==> src/rtl/sipo_deserializer.sv <==
// Serial-in/parallel-out deserializer with a one-word valid/ready holding register.
// Latency: 1 cycle from the final qualified bit to data_valid. Backpressure: a word that completes while the holder is full is dropped and overrun pulses.
// Optional even-parity trailer bit enabled by defining SIPO_PARITY_EN (parity_err is tied low otherwise).
module sipo_deserializer #(
    parameter int WIDTH     = 8,
    parameter bit MSB_FIRST = 1'b1,
`ifdef SIPO_PARITY_EN
    localparam int LEN      = WIDTH + 1,
`else
    localparam int LEN      = WIDTH,
`endif
    localparam int CW       = $clog2(LEN)
) (
    input  logic             clk,
    input  logic             rst,
    input  logic             bit_in,
    input  logic             bit_en,
    input  logic             frame_start,
    output logic [WIDTH-1:0] data_out,
    output logic             data_valid,
    input  logic             data_ready,
    output logic             overrun,
    output logic [CW-1:0]    bit_count,
    output logic             parity_err
);

    localparam logic [CW-1:0] LAST = CW'(LEN - 1);

    logic [WIDTH-1:0] shreg;
    logic [WIDTH-1:0] shifted;
    logic [WIDTH-1:0] seeded;
    logic [WIDTH-1:0] word;
    logic             word_par_err;
    logic             complete;
    logic             free;

    always_comb begin
        shifted = MSB_FIRST ? {shreg[WIDTH-2:0], bit_in} : {bit_in, shreg[WIDTH-1:1]};
        seeded  = MSB_FIRST ? {{(WIDTH-1){1'b0}}, bit_in} : {bit_in, {(WIDTH-1){1'b0}}};
        // A resync bit is always bit 0, so it can never complete a word.
        complete = bit_en && !frame_start && (bit_count == LAST);
        free     = !data_valid || data_ready;
`ifdef SIPO_PARITY_EN
        word         = shreg;
        word_par_err = ^{shreg, bit_in};
`else
        word         = shifted;
        word_par_err = 1'b0;
`endif
    end

    always_ff @(posedge clk) begin
        if (rst) begin
            shreg      <= '0;
            bit_count  <= '0;
            data_out   <= '0;
            data_valid <= 1'b0;
            overrun    <= 1'b0;
        end else begin
            overrun <= 1'b0;

            if (frame_start) begin
                shreg     <= bit_en ? seeded : '0;
                bit_count <= bit_en ? CW'(1) : '0;
            end else if (bit_en) begin
                if (complete) begin
                    bit_count <= '0;
`ifndef SIPO_PARITY_EN
                    shreg     <= shifted;
`endif
                end else begin
                    bit_count <= bit_count + CW'(1);
                    shreg     <= shifted;
                end
            end

            if (complete) begin
                if (free) begin
                    data_out   <= word;
                    data_valid <= 1'b1;
                end else begin
                    overrun <= 1'b1;
                end
            end else if (data_valid && data_ready) begin
                data_valid <= 1'b0;
            end
        end
    end

`ifdef SIPO_PARITY_EN
    always_ff @(posedge clk) begin
        if (rst) begin
            parity_err <= 1'b0;
        end else if (complete && free) begin
            parity_err <= word_par_err;
        end
    end
`else
    assign parity_err = 1'b0;
    logic unused_par;
    assign unused_par = word_par_err;
`endif

endmodule
==> config.mk <==
export PLATFORM = ihp-sg13g2
export DESIGN_NAME = sipo_deserializer
export DESIGN_NICKNAME = d
export VERILOG_FILES = /design/src/rtl/sipo_deserializer.sv
export SDC_FILE = /design/constraint.sdc
export NUM_CORES = 1
export LEC_CHECK = 0
export BUFFER_PORTS_ARGS = -buffer_cell sg13g2_buf_1
export CORE_AREA = 20 20 83 86
export CTS_CLUSTER_DIAMETER = 150
export DETAILED_ROUTE_END_ITERATION = 16
export DIE_AREA = 0 0 103 106
export PLACE_DENSITY = 0.75
export SYNTH_ARGS = -nofsm -noshare
export SYNTH_HDL_FRONTEND = slang
export SYNTH_SLANG_ARGS = --single-unit
export TNS_END_PERCENT = 30
==> constraint.sdc <==
create_clock -name clk -period 1.6 [get_ports clk]
set_input_delay 0.08 -clock clk [delete_from_list [all_inputs] [get_ports clk]]
set_output_delay 0.08 -clock clk [all_outputs]
set_load 0.02 [all_outputs]
==> flow_summary.toml, run 1 <==
[status]
status = "completed"

[clocking]
clk_latency_ns = 0.18
h-tree-depth = 2
clockBufferDepth = 2
cts.sinks = 20
cts_buffers = 5
cts_tree = "done"
ctsHoldBuffers = 0
cts_setup_buffers = 0
clock-root-buffer = "buf_2"
path_clk_slew_ns = 0.05
cts_resized = 0

[sta]
period_minus_slack_ns = 0.964
worst_slew_pin_slew_ns = 0.215
clock_skew_ns = 0.00211
rsz0062_at_grt = "no"
setup_viol = 0
max_clock_freq_mhz = 1040
tns_ns = 0
final-hold-violation-count = 0
period_share_pct = 60.2
slew_headroom_pct = 91.4
drv_fanout = 0
slew_violations = 0

[worst_hold_path]
min_from = "data_ready"
hold_path.class = "in -> reg"

[route]
via_per_inst = 4.84
vias = 629
initialDrtViolationCount = 25
ant_nets = 0
wl_per_cell_um = 18.4
firstDrtPassIters = 4
routed_wl_um = 2390
drcViolationCount = 0

[pwr]
p_sw_uw = 118
ir_drop_mv = 1.48
power.internal_uw = 751
p_comb_share_pct = 4.0
p_per_area_nw_per_um2 = 440
power_frac_seq_pct = 78.1
p_leak_uw = 0.118
pwr-share-clk_pct = 17.9
swShare_pct = 13.6

[run]
drv_cap = 0

[finish]
final_area_um2 = 1980
syn_to_final_growth_pct = 16.7
ff_latch_area_um2 = 980
fin_nets = 138
drive_gt1_share_pct = 4.62
n_antenna_cell = 0
multi_input_area_um2 = 635
fill_cells = 220

[die]
die-area_um2 = 10900
initial_core_util_pct = 44.9
dieWidth_um = 103
ios = 20
fp.dieH_um = 106
core_region_area_um2 = 3770
tap-cell-count = 0
rows = 16

[global_routing]
overflow = 0
track_usage_pct = 3.63
antenna_found_initial = 0
grt_pass1_vias = 707
grt_first_pass_wirelength_um = 4200
grt_max_degree = 9

[setup_path]
cp_max_fo = 8
critPathSlowestCell = "and4_1"
cp-start-kind = "flip-flop"
cp_cell_sequence = "nor2b_2 > and4_1 > mux2_1"
critPathRequiredTime_ns = 1.67
ff2ff_setup_slack_ns = 0.64
r2r_start = "bit_count[2]$_SDFFE_PP0P_"
crit_start = "bit_count[2]$_SDFFE_PP0P_"
end_kind = "flip-flop"
worst-endpoint-arrival_ns = 1.03
path_class = "reg -> reg"
slowest_delay_ns = 0.31

[yosys]
synth_top_area_cell = "dfrbpq_1"
yosys.area.top_type_share_pct = 57.8
synth_area_leaders = "dfrbpq_1 58%, nor2b_1 9.6%, mux2_1 8.6%"
synth_cells = 90
synth_seq_cells = 20
avgSynthCellArea_um2 = 18.8
syn_area_um2 = 1690
ys.flop_type = "dfrbpq_1"
ys_types = 21
yosysMostFrequentCell = "dfrbpq_1"
ys_top_cells_by_count = "20 x dfrbpq_1, 18 x nor2b_1, 8 x mux2_1, 8 x nand2b_1, 7 x a21oi_1"
yosys_warnings = 1
ys_seq_area_share_pct = 57.8

[placed_design]
numPortBuffers = 18
gp_congestion = 0.453
place_area_um2 = 1930
hpwl_um = 1910
final timing paths:
| kind | to | cells past startpoint |
|---|---|---|
| min | overrun$_SDFF_PP0_ | 3 |
| max reg2reg | data_out[5]$_SDFFE_PP0P_ | 3 |
| min reg2reg | shreg[6]$_SDFFE_PP0P_ | 2 |
| max | data_out[5]$_SDFFE_PP0P_ | 3 |
per-stage QoR:
stage                     setup WS [ns]  instances  power (uW)  util (%)  hold WS [ns]
after floorplan                   0.699        109         714         -         0.208
after global placement            0.674        125         723      51.2         0.290
after detailed placement          0.642        125         724      51.2         0.293
after CTS                         0.627        130         875      52.4        0.0950
after global routing              0.580        130         897      52.4        0.0948
final                             0.636        130         870      52.4        0.0989
worst max-delay path: cells and delay by family (launching register included):
| family | cells | cell delay [ns] |
|---|---|---|
| mux | 1 | 0.21 |
| simple gates | 2 | 0.43 |
| flops | 1 | 0.21 |
flip-flops by register name, summed over array words and instances (netlist names):
register    cells
data_out        8
overrun         1
bit_count       3
data_valid      1
shreg           7
power by group through the flow:
stage	combinational (uW)	sequential, uW	clock (uW)
after floorplan	23.3	691	0
after global placement	32.9	690	0
after detailed placement	33.9	690	0
after CTS	34.1	679	162
after global routing	40.2	678	179
final	34.7	679	156
per-layer routing:
layer   vias up  wire length, um  GRT usage [%]
Metal3        4              919           4.74
Metal1      362                -              -
Metal2      263             1460           10.7
Metal5        -                0              0
Metal4        0                8              0
cell families after synthesis:
family	Yosys count	share of synthesized area [%]
flip-flops	20	57.8
XOR/XNOR	3	2.57
AO/OA/AOI/OAI	8	4.39
AND/OR/NAND/NOR	42	21.9
multiplexers	8	8.57
other	2	0.857
buffers and inverters	7	3.85
layout by cell type, fill, tap and decap left out:
| master | n |
|---|---|
| nand3_1 | 1 |
| a21oi_1 | 7 |
| and4_1 | 1 |
| nand2_1 | 6 |
| mux2_1 | 8 |
| buf_2 | 5 |
| nor2b_1 | 18 |
| nor2_1 | 4 |
| dfrbpq_1 | 20 |
| buf_1 | 22 |
| tielo | 1 |
| a22oi_1 | 1 |
| nand2b_1 | 8 |
| or2_1 | 1 |
| nor3_1 | 1 |
| nor2b_2 | 1 |
| and2_1 | 1 |
| tiehi | 20 |
| xor2_1 | 1 |
| xnor2_1 | 2 |
| inv_1 | 1 |
final cells by class:
cell class / instances / share of cell area (%)
Sequential cell: 20 / 49.5
Clock buffer: 5 / 2.29
Inverter: 1 / 0.275
Multi-Input combinational cell: 61 / 32.1
Tie cell: 21 / 7.71
Timing Repair Buffer: 22 / 8.07
(Power assumes the default switching activity.)
==> run 2: changes to the inputs <==
Settings changed: PLACE_DENSITY 0.75 to 0.78.
Clock period 1.6 ns to 0.8 ns, I/O delays scaled along.
==> run 2 against run 1 <==
Effect of this change:
- the flow now finishes with violations (negative setup slack)
- count of clock-buffer cells in the layout up 3
- first-iteration DRC count up 110%
- power up 110%
- cell count up 9.2%
- setup slack worse by 0.66 ns
- global-route usage about the same
- hold slack worse by 0.045 ns
- routed wire length up 3.1%
- sequential power up 100%
- sequential share of layout area down 2.4 points
- largest power group unchanged
- highest routed layer unchanged
- via count up 7.0%
==> flow_summary.toml, run 2 (same netlist as run 1, synthesis figures left out) <==
[route]
drcViolationCount = 0
routed_wl_um = 2460
initialDrtViolationCount = 52
wl_per_cell_um = 17.3
via_per_inst = 4.74
vias = 673
ant_nets = 0
firstDrtPassIters = 4

[setup_path]
crit_start = "bit_count[0]$_SDFFE_PP0P_"
cp_max_fo = 8
end_kind = "flip-flop"
critPathRequiredTime_ns = 0.88
worst-endpoint-arrival_ns = 0.90
ff2ff_setup_slack_ns = -0.02
cp-start-kind = "flip-flop"
r2r_start = "bit_count[0]$_SDFFE_PP0P_"
path_class = "reg -> reg"

[sta]
period_share_pct = 102
period_minus_slack_ns = 0.819
drv_fanout = 0
clock_skew_ns = 0.00483
slew_headroom_pct = 93.8
rsz0062_at_grt = "yes"
worst_slew_pin_slew_ns = 0.156
max_clock_freq_mhz = 1220
final-hold-violation-count = 0
slew_violations = 0
setup_viol = 8
layout_setup_ws_ns = -0.0192
hold_ws_ns = 0.0542
tns_ns = -0.130

[pwr]
p_sw_uw = 263
ir_drop_mv = 3.56
p_per_area_nw_per_um2 = 868
swShare_pct = 14.5
power.internal_uw = 1550
power_frac_seq_pct = 74.9
finalPower_uw = 1810
p_leak_uw = 0.110
pwr-share-clk_pct = 20.9
p_comb_share_pct = 4.2

[die]
core_region_area_um2 = 3770
fp.dieH_um = 106
die-area_um2 = 10900
initial_core_util_pct = 44.9
tap-cell-count = 0
dieWidth_um = 103
rows = 16
ios = 20

[finish]
largest-register = "data_out"
top_regs = "data_out: 8 flops, shreg: 7 flops, bit_count: 3 flops"
fill_cells = 222
layoutNonFillerInstCount = 142
final_area_um2 = 2090
largest_register_ffs = 8
final_common_cell = "buf_1"
drive_gt1_share_pct = 7.04
most-common-layout-cells = "32 x buf_1, 20 x tiehi, 18 x nor2b_1, 18 x dfrbpq_1"
fin_nets = 147
syn_to_final_growth_pct = 23.1
n_antenna_cell = 0

[run]
drv_cap = 0

[placed_design]
gp_congestion = 0.453
place_area_um2 = 2000
numPortBuffers = 18
hpwl_um = 1940
post-place-cells = 132

[clocking]
h-tree-depth = 2
clk_latency_ns = 0.20
cts_resized = 0
path_clk_slew_ns = 0.06
clockBufferDepth = 2
cts.sinks = 20
cts_tree = "done"
clock-root-buffer = "buf_2"
cts_buffers = 5

[global_routing]
grt_first_pass_wirelength_um = 4160
track_usage_pct = 3.61
grt_max_degree = 9
grt_pass1_vias = 743
overflow = 0
antenna_found_initial = 0

[worst_hold_path]
min_from = "bit_in"
hold_path.class = "in -> reg"

[status]
status = "complete, but fails checks"
violations = "negative setup slack"
[run 2: cell types whose count changed in the layout (fill, tap and decap cells not counted), sizes merged]
cell | before | now
buf | 27 | 39
[run 2: final cells by class]
class	instances	area [um^2]	share of cell area (%)
tie cells	21	152	7.30
multi-input cells	61	635	30.4
inverters	1	5.44	0.261
clock buffers	8	67.1	3.22
repair buffers	31	243	11.7
flip-flops and latches	20	983	47.1
[run 2: power by group through the flow]
stage          Clock, uW  Sequential, uW  Combinational [uW]
2_1_floorplan          0            1380                46.7
3_3_place_gp           0            1380                71.0
3_5_place_dp           0            1380                73.5
4_1_cts              385            1360                74.7
5_1_grt              417            1350                88.0
6_report             378            1360                76.9
[run 2: critical path: stages (launching register included)]
cell and delay, ns:
dfrbpq_2 0.19, and2_1 0.09, and4_1 0.17, buf_8 0.10, mux2_1 0.15
[run 2: final timing paths]
path,cells past startpoint,end
max,4,data_out[1]$_SDFFE_PP0P_
min,3,shreg[0]$_SDFFE_PP0P_
max reg2reg,4,data_out[1]$_SDFFE_PP0P_
min reg2reg,2,shreg[3]$_SDFFE_PP0P_
[run 2: what timing repair did]
action,in CTS,in global routing
hold buffers,0,0
endpoints found under the setup margin,8,9
pin swaps,1,1
setup buffers,1,1
gates cloned,0,0
[run 2: metrics by stage]
| step | setup slack (ns) | utilization, % |
|---|---|---|
| floorplan | -0.0464 | - |
| global placement | -0.00164 | 53.1 |
| detailed placement | -0.0187 | 53.1 |
| CTS | -0.0256 | 55.1 |
| global route | -0.0589 | 55.3 |
| finish | -0.0192 | 55.3 |
[run 2: routing by layer]
layer	global-route usage [%]	share of wire, %	up-vias	routed length (um)
Metal4	0	0.41	0	10
Metal1	-	-	382	-
Metal2	10.7	62	289	1530
Metal5	0	0	-	0
Metal3	4.67	37	2	922
==> run 3: changes to the inputs <==
Settings changed: RECOVER_POWER set to 50, SLEW_MARGIN set to 30.
==> run 3 against run 2 <==
Effect of this change:
- the flow still finishes with violations (negative setup slack)
- critical path depth stayed put
- hold slack worse by 0.0032 ns
- combinational power is 1% lower
- setup slack worse by 0.0023 ns
- design area hardly changed
- global-route usage stayed put
- utilization hardly changed
- routed wire length is 0.65% lower
- critical endpoint unchanged
- largest power group unchanged
==> flow_summary.toml, run 3 (same netlist as run 1, synthesis figures left out) <==
[status]
status = "complete, but fails checks"
violations = "negative setup slack"

[finish]
utilization_pct = 55.2
final_common_cell = "buf_1"
top_regs = "data_out: 8 flops, shreg: 7 flops, bit_count: 3 flops"
largest-register = "data_out"
syn_to_final_growth_pct = 23.0
most-common-layout-cells = "33 x buf_1, 20 x tiehi, 18 x nor2b_1, 18 x dfrbpq_1"
fill_cells = 223
n_antenna_cell = 0
fin_nets = 147
drive_gt1_share_pct = 6.34
final_area_um2 = 2080
largest_register_ffs = 8

[sta]
layout_setup_ws_ns = -0.0215
hold_ws_ns = 0.0510
drv_fanout = 0
final-hold-violation-count = 0
rsz0062_at_grt = "yes"
slew_headroom_pct = 93.8
max_clock_freq_mhz = 1220
worst_slew_pin_slew_ns = 0.155
period_minus_slack_ns = 0.822
period_share_pct = 103
setup_viol = 8
slew_violations = 0
clock_skew_ns = 0.00448

[pwr]
p_comb_share_pct = 4.2
swShare_pct = 14.6
p_leak_uw = 0.110
p_per_area_nw_per_um2 = 869
power_frac_seq_pct = 74.9
ir_drop_mv = 3.61
power.internal_uw = 1550
pwr-share-clk_pct = 20.9
p_sw_uw = 264

[die]
core_region_area_um2 = 3770
ios = 20
tap-cell-count = 0
initial_core_util_pct = 44.9
die-area_um2 = 10900
dieWidth_um = 103
rows = 16
fp.dieH_um = 106

[worst_hold_path]
hold_path.class = "in -> reg"

[placed_design]
dp_slack_ns = -0.0187
numPortBuffers = 18
hpwl_um = 1940
gp_congestion = 0.453
place_area_um2 = 2000

[global_routing]
grt_pass1_vias = 743
grt_use_metal3_pct = 4.67
gr-max-usage-layer = "Metal2"
antenna_found_initial = 0
overflow = 0
grt_first_pass_wirelength_um = 4160
gr-usage-metal4_pct = 0
grt_max_degree = 9
grt.metal2_usage_pct = 10.7
track_usage_pct = 3.61

[route]
wl_per_cell_um = 17.2
drcViolationCount = 0
vias = 671
ant_nets = 0
via_per_inst = 4.73
initialDrtViolationCount = 61
routed_wl_um = 2450
firstDrtPassIters = 4

[setup_path]
cpLargestDelayFamily = "simple AND/OR/NAND/NOR gates"
path_class = "reg -> reg"
cp_max_fo = 8
critPathSlowestCell = "dfrbpq_2"
slowest_delay_ns = 0.19
cp_cell_sequence = "and2_1 > and4_1 > buf_8 > mux2_1"
end_kind = "flip-flop"
worst-endpoint-arrival_ns = 0.91
crit_buf_inv = 1
critPathRequiredTime_ns = 0.88
cp-start-kind = "flip-flop"

[run]
drv_cap = 0

[clocking]
cts_resized = 0
cts_tree = "done"
ctsHoldBuffers = 0
clk_latency_ns = 0.20
clockBufferDepth = 2
clock-root-buffer = "buf_2"
path_clk_slew_ns = 0.06
h-tree-depth = 2
cts_buffers = 5
cts.sinks = 20
run 3: cell count changes in the layout (fill, tap and decap cells not counted):
cell / delta
buf_1: +1
buf_2: -1
run 3: metal layers:
| metal | part of all wire [%] | vias up | wire, um |
|---|---|---|---|
| Metal1 | - | 383 | - |
| Metal2 | 61 | 282 | 1500 |
| Metal3 | 38 | 6 | 922 |
| Metal4 | 1.1 | 0 | 27 |
| Metal5 | 0 | - | 0 |
run 3: through the flow:
| stage | total power (uW) | cells | setup TNS, ns |
|---|---|---|---|
| after floorplan | 1430 | 109 | -0.371 |
| after global placement | 1450 | 132 | -0.00834 |
| after detailed placement | 1450 | 132 | -0.112 |
| after CTS | 1820 | 141 | -0.169 |
| after global routing | 1860 | 142 | -0.406 |
| final | 1810 | 142 | -0.149 |
run 3: final cells by class:
class | instances | area (um^2) | share of cell area [%]
Clock buffer | 8 | 67.1 | 3.22
Inverter | 1 | 5.44 | 0.261
Multi-Input combinational cell | 61 | 635 | 30.5
Sequential cell | 20 | 983 | 47.2
Tie cell | 21 | 152 | 7.31
Timing Repair Buffer | 31 | 241 | 11.6
run 3: worst reg2reg max path: stages (launching register included):
cell,delay [ns]
dfrbpq_2,0.19
and2_1,0.09
and4_1,0.17
buf_8,0.10
mux2_1,0.15
run 3: worst paths after layout:
path                                                start                  endpoint  slack (ns)  depth (start not counted)
worst max-delay path            bit_count[0]$_SDFFE_PP0P_  data_out[1]$_SDFFE_PP0P_       -0.02                          4
worst min register to register      shreg[2]$_SDFFE_PP0P_     shreg[3]$_SDFFE_PP0P_        0.31                          2
worst max register to register  bit_count[0]$_SDFFE_PP0P_  data_out[1]$_SDFFE_PP0P_       -0.02                          4
worst min-delay path                                  rst   data_valid$_SDFFE_PP0P_        0.05                          2
run 3: power by group through the flow:
stage / Clock, uW / Sequential, uW / Combinational [uW]
finish: 379 / 1360 / 76.1
global route: 417 / 1350 / 87.5
CTS: 385 / 1360 / 74.7
detailed placement: 0 / 1380 / 73.5
global placement: 0 / 1380 / 71.0
floorplan: 0 / 1380 / 46.7
run 3: repair_timing:
item	in CTS	in global routing
setup buffers	1	1
pin swaps	1	1
gates cloned	0	0
setup endpoints to repair	8	9
